### src/rtl/riscv_pkg.sv
// Shared RISC-V definitions for the front end of the pipeline: opcode
// constants, the canonical NOP and helpers that slice instruction fields.
package riscv_pkg;

    // Base-ISA opcodes that the hazard decode must distinguish.
    localparam logic [6:0] OP_LUI    = 7'b0110111;
    localparam logic [6:0] OP_AUIPC  = 7'b0010111;
    localparam logic [6:0] OP_JAL    = 7'b1101111;
    localparam logic [6:0] OP_RTYPE  = 7'b0110011;
    localparam logic [6:0] OP_STORE  = 7'b0100011;
    localparam logic [6:0] OP_BRANCH = 7'b1100011;

    // addi x0, x0, 0 -- what IF/ID holds when it carries no real instruction.
    localparam logic [31:0] NOP_INSTR = 32'h0000_0013;

    localparam int unsigned XLEN    = 64;
    localparam int unsigned ILEN    = 32;
    localparam int unsigned REG_W   = 5;

    // Field slices shared by every decoder in the pipeline.
    function automatic logic [6:0] instr_op(input logic [ILEN-1:0] instr);
        return instr[6:0];
    endfunction

    function automatic logic [REG_W-1:0] instr_rs1(input logic [ILEN-1:0] instr);
        return instr[19:15];
    endfunction

    function automatic logic [REG_W-1:0] instr_rs2(input logic [ILEN-1:0] instr);
        return instr[24:20];
    endfunction

    function automatic logic [REG_W-1:0] instr_rd(input logic [ILEN-1:0] instr);
        return instr[11:7];
    endfunction

endpackage

### src/rtl/fetch_ifid_hazard_detect.sv
// Load-use hazard detector for the instruction sitting in ID. Purely
// combinational: decides which source registers the instruction really reads
// and compares them with the destination of a load currently in EX.
module hazard_detect
    import riscv_pkg::*;
(
    input  logic [6:0]       op,
    input  logic [REG_W-1:0] rs1,
    input  logic [REG_W-1:0] rs2,
    input  logic             ifid_valid,
    input  logic             idex_mem_read,
    input  logic [REG_W-1:0] idex_rd,
    output logic             uses_rs1,
    output logic             uses_rs2,
    output logic             load_use
);

    logic rs1_hit;
    logic rs2_hit;

    // Source-operand decode: U-type and JAL have no rs1 field, only R/S/B read rs2.
    always_comb begin
        uses_rs1 = 1'b1;
        uses_rs2 = 1'b0;
        if (op == OP_LUI || op == OP_AUIPC || op == OP_JAL) begin
            uses_rs1 = 1'b0;
        end
        if (op == OP_RTYPE || op == OP_STORE || op == OP_BRANCH) begin
            uses_rs2 = 1'b1;
        end
    end

    // Stall only when a real ID instruction reads a non-x0 register a load in EX writes.
    always_comb begin
        rs1_hit  = uses_rs1 && (rs1 == idex_rd);
        rs2_hit  = uses_rs2 && (rs2 == idex_rd);
        load_use = ifid_valid && idex_mem_read && (idex_rd != '0) && (rs1_hit || rs2_hit);
    end

endmodule

### src/rtl/fetch_ifid.sv
// Instruction fetch plus the IF/ID pipeline register. Owns the PC, latches
// the fetched word for decode, stalls one cycle on load-use hazards and
// redirects on branches resolved in EX. idex_bubble feeds the ID/EX stall
// input so the EX slot becomes a NOP whenever fetch stalls or flushes.
//
// ifid_valid marks a real instruction in ID; it is cleared on a redirect so
// the flushed slot carries a NOP and never raises a hazard of its own.
module fetch_ifid
    import riscv_pkg::*;
#(
    parameter logic [63:0] RESET_PC = 64'h0,
    parameter int unsigned PC_STEP  = 4,
    parameter int unsigned CNT_W    = 32
) (
    input  logic             clk,
    input  logic             reset,
    input  logic [31:0]      instr_in,
    input  logic             branch_taken,
    input  logic [63:0]      branch_target,
    input  logic             idex_Mem_Read,
    input  logic [4:0]       idex_rd,
    output logic [63:0]      pc_fetch,
    output logic [63:0]      ifid_PC_out,
    output logic [31:0]      ifid_instr_out,
    output logic             ifid_valid,
    output logic             idex_bubble,
    output logic [CNT_W-1:0] stall_count,
    output logic [CNT_W-1:0] flush_count
);

    logic [63:0]      pc_q,         pc_d;
    logic [63:0]      ifid_pc_q,    ifid_pc_d;
    logic [31:0]      ifid_instr_q, ifid_instr_d;
    logic             ifid_valid_q, ifid_valid_d;
    logic [CNT_W-1:0] stall_cnt_q,  stall_cnt_d;
    logic [CNT_W-1:0] flush_cnt_q,  flush_cnt_d;

    logic uses_rs1;
    logic uses_rs2;
    logic load_use;

    hazard_detect u_hazard (
        .op            (instr_op(ifid_instr_q)),
        .rs1           (instr_rs1(ifid_instr_q)),
        .rs2           (instr_rs2(ifid_instr_q)),
        .ifid_valid    (ifid_valid_q),
        .idex_mem_read (idex_Mem_Read),
        .idex_rd       (idex_rd),
        .uses_rs1      (uses_rs1),
        .uses_rs2      (uses_rs2),
        .load_use      (load_use)
    );

    // Next-state selection: redirect beats stall beats normal sequential fetch.
    always_comb begin
        pc_d         = pc_q;
        ifid_pc_d    = ifid_pc_q;
        ifid_instr_d = ifid_instr_q;
        ifid_valid_d = ifid_valid_q;
        stall_cnt_d  = stall_cnt_q;
        flush_cnt_d  = flush_cnt_q;
        if (branch_taken) begin
            // Target used as-is; the ID slot is squashed and a pending stall is moot.
            pc_d         = branch_target;
            ifid_pc_d    = '0;
            ifid_instr_d = NOP_INSTR;
            ifid_valid_d = 1'b0;
            flush_cnt_d  = flush_cnt_q + CNT_W'(1);
        end else if (load_use) begin
            // Hold PC and IF/ID; the same word is fetched again next cycle.
            stall_cnt_d  = stall_cnt_q + CNT_W'(1);
        end else begin
            ifid_pc_d    = pc_q;
            ifid_instr_d = instr_in;
            ifid_valid_d = 1'b1;
            pc_d         = pc_q + 64'(PC_STEP);
        end
    end

    // State registers; reset discards any in-flight stall or redirect.
    always_ff @(posedge clk or posedge reset) begin
        if (reset) begin
            pc_q         <= RESET_PC;
            ifid_pc_q    <= '0;
            ifid_instr_q <= NOP_INSTR;
            ifid_valid_q <= 1'b0;
            stall_cnt_q  <= '0;
            flush_cnt_q  <= '0;
        end else begin
            pc_q         <= pc_d;
            ifid_pc_q    <= ifid_pc_d;
            ifid_instr_q <= ifid_instr_d;
            ifid_valid_q <= ifid_valid_d;
            stall_cnt_q  <= stall_cnt_d;
            flush_cnt_q  <= flush_cnt_d;
        end
    end

    // Output drive; the bubble is same-cycle so ID/EX captures a NOP at this edge.
    always_comb begin
        pc_fetch       = pc_q;
        ifid_PC_out    = ifid_pc_q;
        ifid_instr_out = ifid_instr_q;
        ifid_valid     = ifid_valid_q;
        stall_count    = stall_cnt_q;
        flush_count    = flush_cnt_q;
        idex_bubble    = load_use || branch_taken;
    end

endmodule

### config.mk
export PLATFORM = ihp-sg13g2
export DESIGN_NAME = fetch_ifid
export DESIGN_NICKNAME = d
export VERILOG_FILES = /design/src/rtl/riscv_pkg.sv /design/src/rtl/fetch_ifid_hazard_detect.sv /design/src/rtl/fetch_ifid.sv
export SDC_FILE = /design/constraint.sdc
export NUM_CORES = 1
export LEC_CHECK = 0
export ABC_CLOCK_PERIOD_IN_PS = 10130
export CAP_MARGIN = 40
export CORE_ASPECT_RATIO = 0.5
export CORE_MARGIN = 35
export CORE_UTILIZATION = 60
export CTS_CLUSTER_DIAMETER = 200
export DETAILED_ROUTE_END_ITERATION = 10
export DONT_BUFFER_PORTS = 1
export PLACE_DENSITY = 0.85
export SETUP_SLACK_MARGIN = 0.2
export SLEW_MARGIN = 20
export SYNTH_ARGS = -nofsm -noshare
export SYNTH_HDL_FRONTEND = slang
export SYNTH_SLANG_ARGS = --single-unit
export TNS_END_PERCENT = 10
### constraint.sdc
create_clock -name clk -period 10.13 [get_ports clk]
set_input_delay 0.5065 -clock clk [delete_from_list [all_inputs] [get_ports clk]]
set_output_delay 0.5065 -clock clk [all_outputs]
set_load 0.005 [all_outputs]
### After elaboration in Yosys (flattened, before gate mapping)

Cells that the tools add are included.

* word-level logic and storage cells: 42
* output and inout port bits: 226
* bits of input ports: 105
* bits in registers: 225

* mux-type cells: 10
* eq/ne operators: 9
* add/sub/neg operators: 3
* bitwise gates (word level): 1
* reduce and logical (&&, ||, !) cells: 13

Operators with widths (number)
* two-way mux 64 bit: 4
* adder 32 x 1 -> 32 bit, second input constant: 2
* adder 64 x 3 -> 64 bit, second input constant: 1
* two-way mux 32 bit: 2
* == test 7 x 6 -> 1 bit, second input constant: 3
* == test 7 bit, second input constant: 2
* == test 5 bit: 2
* == test 7 x 5 -> 1 bit, second input constant: 1
* logical OR 1 bit: 6
* logical AND 1 bit: 5
* nonzero test 5 bit: 1
* two-way mux 1 bit: 4
* != test 2 bit, second input constant: 1
* AND reduction 2 bit: 1
* NOT 1 bit: 1

### Depth between registers and ports, before layout

Gate-level depths: netlist of run 1.

* depth after elaboration: 9
* depth in mapped cells: 11

### By module

A second synthesis of run 1 with hierarchy kept.

* cell total of the unflattened synthesis: 1155
* area total of the unflattened synthesis: 20043.1 um^2

Modules (own cells, without submodules)
* fetch_ifid: cells each 1124, times used 1, area an instance 19692.9 um^2, seq. area each 11022.5 um^2
* hazard_detect: cells each 31, times used 1, area an instance 350.2 um^2, seq. area each 0.0 um^2

### Least setup slack after synthesis of run 1

No wires, ideal clock.

* path kind: in2out
* from: in idex_rd[4]
* to: out idex_bubble
* path buffers: 3
* stages: 8
* slack: 8.196 ns
* arrival time: 1.427 ns
* cell sequence: or4_1 > o21ai_1 > a21oi_1 > a21oi_1 > buf_2 > buf_2 > buf_1 > nand2_1

* longest elaborated chain between the ends: 5
* elaborated cells between the ends (all ways): 9
* classes of those cells: eq/ne (2); reduce/logical (7)

RTL lines
* start, declared: RTL line fetch_ifid.sv:21 `input logic [4:0] idex_rd,`
* == test 5 bit, on equally long branches: RTL line fetch_ifid_hazard_detect.sv:35, fetch_ifid_hazard_detect.sv:36
* logical AND 1 bit, on equally long branches: RTL line fetch_ifid_hazard_detect.sv:35, fetch_ifid_hazard_detect.sv:36
* logical OR 1 bit: RTL line fetch_ifid_hazard_detect.sv:37 `load_use = ifid_valid && idex_mem_read && (idex_rd != '0) && (rs1_hit || rs2_hit);`
* logical AND 1 bit *: RTL line fetch_ifid_hazard_detect.sv:37
* logical OR 1 bit *: RTL line fetch_ifid.sv:107 `idex_bubble = load_use || branch_taken;`
* end, declared: RTL line fetch_ifid.sv:26 `output logic idex_bubble,`

Every way passes the cells marked *; elsewhere a longest branch is shown, timed or not.

### Worst setup path in the final report of run 1

* from: reg pc_q[10], in the netlist pc_fetch[10]
* to: reg pc_q[25], in the netlist pc_fetch[25]

* longest elaborated chain between the ends: 3

RTL lines
* start, declared: RTL line fetch_ifid.sv:31 `logic [63:0] pc_q, pc_d;`
* start signal, assigned: RTL line fetch_ifid.sv:90 `pc_q <= pc_d;`
* adder 64 x 3 -> 64 bit: RTL line fetch_ifid.sv:76 `pc_d = pc_q + 64'(PC_STEP);`
* two-way mux 64 bit: RTL line fetch_ifid.sv:69 `end else if (load_use) begin`
* two-way mux 64 bit: RTL line fetch_ifid.sv:62 `if (branch_taken) begin`

No other way between the ends. The select of a mux whose other input is x is not followed.
A chain may end at the register's enable or synchronous reset.

==> results of run 1 <==
==> worst max path at each step <==
stage                                  start                           to  slack [ps]  cells after the start
floorplan                              reset   flush_count[0]$_DFFE_PP0P_        5610                      1
global placement                  idex_rd[4]   stall_count[7]$_DFFE_PP0P_        7630                     11
detailed placement                idex_rd[4]  stall_count[10]$_DFFE_PP0P_        7500                     10
CTS                  pc_fetch[9]$_DFFE_PP0P_     pc_fetch[25]$_DFFE_PP0P_        7640                      8
global route         pc_fetch[9]$_DFFE_PP0P_     pc_fetch[32]$_DFFE_PP0P_        7430                      8
finish              pc_fetch[10]$_DFFE_PP0P_     pc_fetch[25]$_DFFE_PP0P_        7650                      8
==> metrics by stage <==
stage | setup WS, ps | total power, mW
floorplan | 5608 | 1.418
global placement | 7627 | 1.442
detailed placement | 7501 | 1.451
CTS | 7641 | 2.251
global route | 7431 | 2.301
finish | 7652 | 2.251
==> critical path: cells and delay by family, from the launching register on <==
kind / cells / cell delay, ps
AOI/OAI and AO/OA: 1 / 250
and+or+nand+nor: 5 / 1300
DFF: 1 / 310
buffers and inverters: 2 / 490
==> routing by layer <==
layer / routed length, um / global-route usage [%]
Metal2: 30750 / 27.70
Metal3: 20770 / 13.72
Metal4: 2702 / 0.3406
Metal5: 64 / 0.005038
==> registers in the layout (all words and copies together) (netlist names) <==
name	count
flush_count	32
ifid_PC_out	64
pc_fetch	64
stall_count	32
ifid_instr_out	32
ifid_valid	1
==> layout make-up <==
cell class	count	area, um2
multi-input combinational	906	8693
clock buffer	42	1709
fill	1516	11440
clock inverter	1	5.443
timing repair buffer	97	704.0
inverter	32	174.2
sequential	225	11020
==> cell families after synthesis <==
kind of cell | after synthesis | synth area share [%]
multiplexers | 10 | 0.8750
AO/OA/AOI/OAI | 194 | 9.289
AND/OR/NAND/NOR | 608 | 25.17
flip-flops | 225 | 53.16
buffers and inverters | 134 | 4.926
XOR/XNOR | 94 | 6.580
==> placed cells by master (no fill, tap or decap) <==
master,synthesis,final
o21ai_1,50,50
nand3b_1,1,1
mux2_1,10,10
or2_1,5,5
nor3_2,3,3
a221oi_1,20,20
buf_16,0,33
nand4_1,41,41
dfrbpq_1,225,225
a21oi_1,97,97
nor2b_1,29,29
nand2_1,282,282
nand2b_1,11,11
nor4_2,3,3
buf_1,82,97
inv_1,32,33
xnor2_1,68,68
xor2_1,26,26
and2_1,10,10
a22oi_1,22,22
or4_1,10,10
and3_1,8,8
a21o_1,5,5
nor4_1,13,13
and4_1,6,6
buf_8,3,9
nor2_1,36,36
nor3_1,48,48
nand3_1,101,101
or3_1,1,1
==> where the power goes <==
| group | internal, mW | switching, mW |
|---|---|---|
| Clock | 0.538 | 0.270 |
| Combinational | 0.0422 | 0.0558 |
| Sequential | 1.27 | 0.0718 |
==> out/qor.csv, run 1 <==
stage,metric,value,unit
worst_setup_path,regToRegStartpoint,pc_fetch[10]$_DFFE_PP0P_,
floorplan,fp-row-count,34,
synthesis,synth_top_area_share,53.16,%
floorplan,die_w,332.9,um
placement,portBuffers,0,
worst_setup_path,max_stage_delay,450,ps
synthesis,ys_top_cells_by_area,"dfrbpq_1 (53%), nand2_1 (9.9%), xnor2_1 (4.8%)",
floorplan,die_h,201.5,um
synthesis,synth_most_common_cell,nand2_1,
sta,hold_viol,0,
cts,htree_levels,3,
sta,fin_skew,5.423,ps
floorplan,die-area,67070,um2
worst_setup_path,crit_fanout,8,
cts,postCtsSetupBuffers,0,
cells_and_area,finish.instance_area,22310,um2
synthesis,synth.distinct_cells,31,
cells_and_area,synthToLayoutAreaGrowth,7.577,%
power_and_ir_drop,p_leak,866.3,nW
global_route,grt_util_all_layers,10.02,%
cts,clock_sinks,225,
hold_path,worstHoldStart,branch_taken,
synthesis,syn-cell-area,20740,um2
worst_setup_path,reg2reg_to,pc_fetch[25]$_DFFE_PP0P_,
cts,postCtsHoldBufs,0,
sta,fin_setup_tns,0,ps
placement,place_congestion,0.5910,
cells_and_area,layout.nets,1405,
hold_path,hold_path_class,in2reg,
sta,drv_fanout,0,
worst_setup_path,critical_path.slowest_cell,nor4_1,
sta,min_period_over_period,24.46,%
sta,holdWs,296.6,ps
synthesis,yosys-top-cells-count,"nand2_1 (282), dfrbpq_1 (225), nand3_1 (101)",
cells_and_area,drive_above_1_share,3.684,%
synthesis,syn_inst,1265,
routing,wl,54.29,mm
power_and_ir_drop,power.density,100.9,nW/um2
cts,path_clk_slew,30,ps
sta,fmax,403.5,MHz
synthesis,synth_nets,1370,
hold_path,hold_depth,1,
cts,cts_inserted_buffers,38,
sta,slew_violations,0,
floorplan,coreArea,33740,um2
cts,cts_resized,0,
routing,firstDrtPassIters,5,
synthesis,ys.flop_type,dfrbpq_1,
worst_setup_path,rr_worst_depth,8,
cells_and_area,n_antenna_cell,0,
routing,drc,0,
flow_run,cap_violations,0,
cts,cts_tree,built,
floorplan,n_tap_cell,0,
power_and_ir_drop,ir_drop,1974,uV
routing,wire_per_inst,41.66,um
worst_setup_path,crit_top_cell,buf_1,
sta,slew_headroom,77.62,%
cts,cts_root_buf,buf_8,
routing,drtAntennaViolNets,0,
sta,worst_pin_slew,561.1,ps
global_route,antenna_found_initial,0,
floorplan,start_util,61.45,%
routing,drtIter0Drc,1037,
synthesis,ys_seq_area_share,53.16,%
status,run_status,finished clean,
sta,layout_min_cycle_time,2478,ps
sta,rsz0062_at_grt,no,
sta,setup_viol_count_final,0,
global_route,overflow,0,
cts,clockBufferDepth,3,
cells_and_area,postLayoutCoreUtil,66.11,%
placement,dp_hpwl,42.92,mm
synthesis,ys_warn_count,1,
global_route,grt_pass1_vias,9223,
hold_path,hold_end,ifid_PC_out[52]$_DFFE_PP0P_,
worst_setup_path,critPathLaunchType,flip-flop,
worst_setup_path,critPathRequiredTime,10290,ps
worst_setup_path,worst_ep_arrival_time,2640,ps
placement,postPlaceCellArea,20590,um2
routing,vias,9895,
floorplan,pin_count,331,
routing,via_per_inst,7.594,
cts,clkLatencyLatePin,290,ps
synthesis,synth_area_per_cell,16.39,um2
worst_setup_path,crit_type,reg2reg,
synthesis,ys_seq_elements,225,
synthesis,synth_area_leader_cell,dfrbpq_1,
worst_setup_path,end_kind,flip-flop,
global_route,grt_pass1_wl,76.72,mm
cells_and_area,final_cells,1303,
worst_setup_path,r2r_slack,7650,ps
placement,dp_cells,1260,
worst_setup_path,crit_path_cell_trace,nand4_1 -> nor4_1 -> nand2_1 -> a221oi_1 -> buf_1 -> buf_1 -> nand2b_1 -> nand3_1,
global_route,grt_max_degree,259,
(Power assumes the default switching activity.)
==> run 2, diff against run 1 <==
ABC_CLOCK_PERIOD_IN_PS = 2250   (was 10130)
CORE_UTILIZATION = 56   (was 60)
PLACE_DENSITY = 0.84   (was 0.85)
clock period = 2.25 ns   (was 10.13 ns; I/O delays follow)
==> run 2 against run 1 <==
Net effect: the flow now finishes with violations (negative hold slack); critical path depth fell by 2; non-clock buffer count rose by 120; final cell count rose by 9.2%; critical path type unchanged; critical endpoint is now stall_count[26]$_DFFE_PP0P_; largest power group unchanged.
==> out/qor.csv, run 2 (same netlist as run 1, synthesis figures left out) <==
stage,metric,value,unit
placement,place_congestion,0.5665,
cts,cts_tree,built,
cells_and_area,n_antenna_cell,0,
cells_and_area,final_common_cell,nand2_1,
cells_and_area,synthToLayoutAreaGrowth,16.39,%
placement,dp_hpwl,44.00,mm
sta,min_period_over_period,85.90,%
routing,drc,0,
cells_and_area,final_cell_mix,"nand2_1 (282), dfrbpq_1 (225), buf_1 (102)",
global_route,grt_pass1_wl,82.48,mm
sta,holdWs,-72.90,ps
cts,cts_inserted_buffers,38,
sta,setup_viol_count_final,0,
routing,wire_per_inst,40.87,um
status,run_status,"finished, violations left",
routing,wl,58.16,mm
sta,layout_min_cycle_time,1933,ps
worst_setup_path,crit_fanout,8,
global_route,overflow,0,
sta,worst_pin_slew,364.3,ps
routing,wl_metal2,32.99,mm
cts,clock_sinks,225,
global_route,grtUsagemetal4,0.7739,%
floorplan,die_h,206.1,um
routing,drtAntennaViolNets,0,
sta,slew_headroom,85.47,%
global_route,top_usage_layer,Metal2,
cts,clkLatencyLatePin,290,ps
cells_and_area,drive_above_1_share,4.779,%
routing,wl_metal3,21.26,mm
flow_run,cap_violations,0,
status,failed_checks,negative hold slack,
sta,drv_fanout,0,
hold_path,hold_path_class,in2reg,
global_route,antenna_found_initial,0,
worst_setup_path,critPathLaunchType,flip-flop,
cells_and_area,num-fill-cells,1556,
sta,rsz0062_at_grt,yes,
cts,path_clk_slew,30,ps
worst_setup_path,crit_type,reg2reg,
sta,slew_violations,0,
global_route,grt_use_metal3,13.11,%
global_route,grt_pass1_vias,9753,
power_and_ir_drop,finalPower,10.30,mW
global_route,gr-usage-metal2,28.80,%
sta,fin_skew,10.23,ps
power_and_ir_drop,power.density,426.7,nW/um2
cells_and_area,layout.nets,1525,
cells_and_area,final_cells,1423,
power_and_ir_drop,p_leak,929.8,nW
cts,clockBufferDepth,3,
worst_setup_path,worst_ep_arrival_time,2080,ps
power_and_ir_drop,ir_drop,9036,uV
global_route,grt_max_degree,256,
floorplan,fp-row-count,35,
floorplan,die-area,70500,um2
worst_setup_path,critPathRequiredTime,2400,ps
worst_setup_path,end_kind,flip-flop,
cts,cts_root_buf,buf_8,
placement,portBuffers,0,
floorplan,start_util,57.69,%
sta,hold_viol,48,
routing,metal4WireLength,3.894,mm
routing,vias,10549,
sta,fmax,517.4,MHz
global_route,grt_util_all_layers,10.22,%
routing,firstDrtPassIters,5,
placement,dp_cells,1280,
routing,via_per_inst,7.413,
floorplan,coreArea,35940,um2
floorplan,die_w,342.1,um
floorplan,pin_count,331,
floorplan,n_tap_cell,0,
routing,drtIter0Drc,1252,
cts,htree_levels,3,
sta,fin_setup_tns,0,ps
[run 2: cell count changes in the layout (fill, tap and decap cells not counted), sizes merged]
cell | previous run | this run
dlygate4sd3 | 0 | 97
buf | 139 | 162
[run 2: layer usage]
layer,part of all wire (%),up-vias
Metal1,-,4828
Metal4,6.7,6
Metal2,57,5123
Metal3,37,592
Metal5,0.010,-
[run 2: worst paths after layout]
kind | startpoint | to | slack (ps) | depth (start not counted)
min | branch_taken | ifid_PC_out[10]$_DFFE_PP0P_ | -70 | 1
max | stall_count[5]$_DFFE_PP0P_ | stall_count[26]$_DFFE_PP0P_ | 320 | 6
min reg2reg | stall_count[31]$_DFFE_PP0P_ | stall_count[31]$_DFFE_PP0P_ | 310 | 1
min in group asynchronous | reset | ifid_PC_out[5]$_DFFE_PP0P_ | 410 | 2
max reg2reg | stall_count[5]$_DFFE_PP0P_ | stall_count[26]$_DFFE_PP0P_ | 320 | 6
max in group asynchronous | reset | flush_count[28]$_DFFE_PP0P_ | 1030 | 6
[run 2: power by group]
| part | internal (mW) | switching [mW] |
|---|---|---|
| Clock | 2.42 | 1.24 |
| Combinational | 0.287 | 0.293 |
| Sequential | 5.73 | 0.329 |
| Total | 8.43 | 1.86 |
[run 2: area by class of cell]
cell class	instances	area, um2	area share [%]
multi-input cells	906	8695	36.02
clock buffers	42	1709	7.082
repair buffers	217	2524	10.46
clock inverters	1	5.443	0.02255
flip-flops and latches	225	11020	45.67
inverters	32	179.6	0.7443
[run 2: repair_timing]
| item | in CTS | in global routing |
|---|---|---|
| endpoints found under the setup margin | 3 | 17 |
| hold buffers | 97 | 0 |
| pin swaps | 0 | 2 |
| setup buffers | 0 | 3 |
| resized for setup | 1 | 0 |
| hold endpoints to repair | 100 | 0 |
[run 2: per-stage QoR]
step	util [%]	instance area, um2	setup WS (ps)
after global routing	67.15	24140	160.4
after CTS	67.06	24100	273.8
after global placement	57.86	20800	463.3
after detailed placement	57.88	20800	247.9
after floorplan	-	20740	776.0
final	67.15	24140	317.2
[run 2: critical path: stages (launching register included)]
cell	delay, ps
dfrbpq_1	280
nand4_1	270
nor4_2	320
and2_1	170
nand3_1	290
nor4_1	300
xor2_1	170
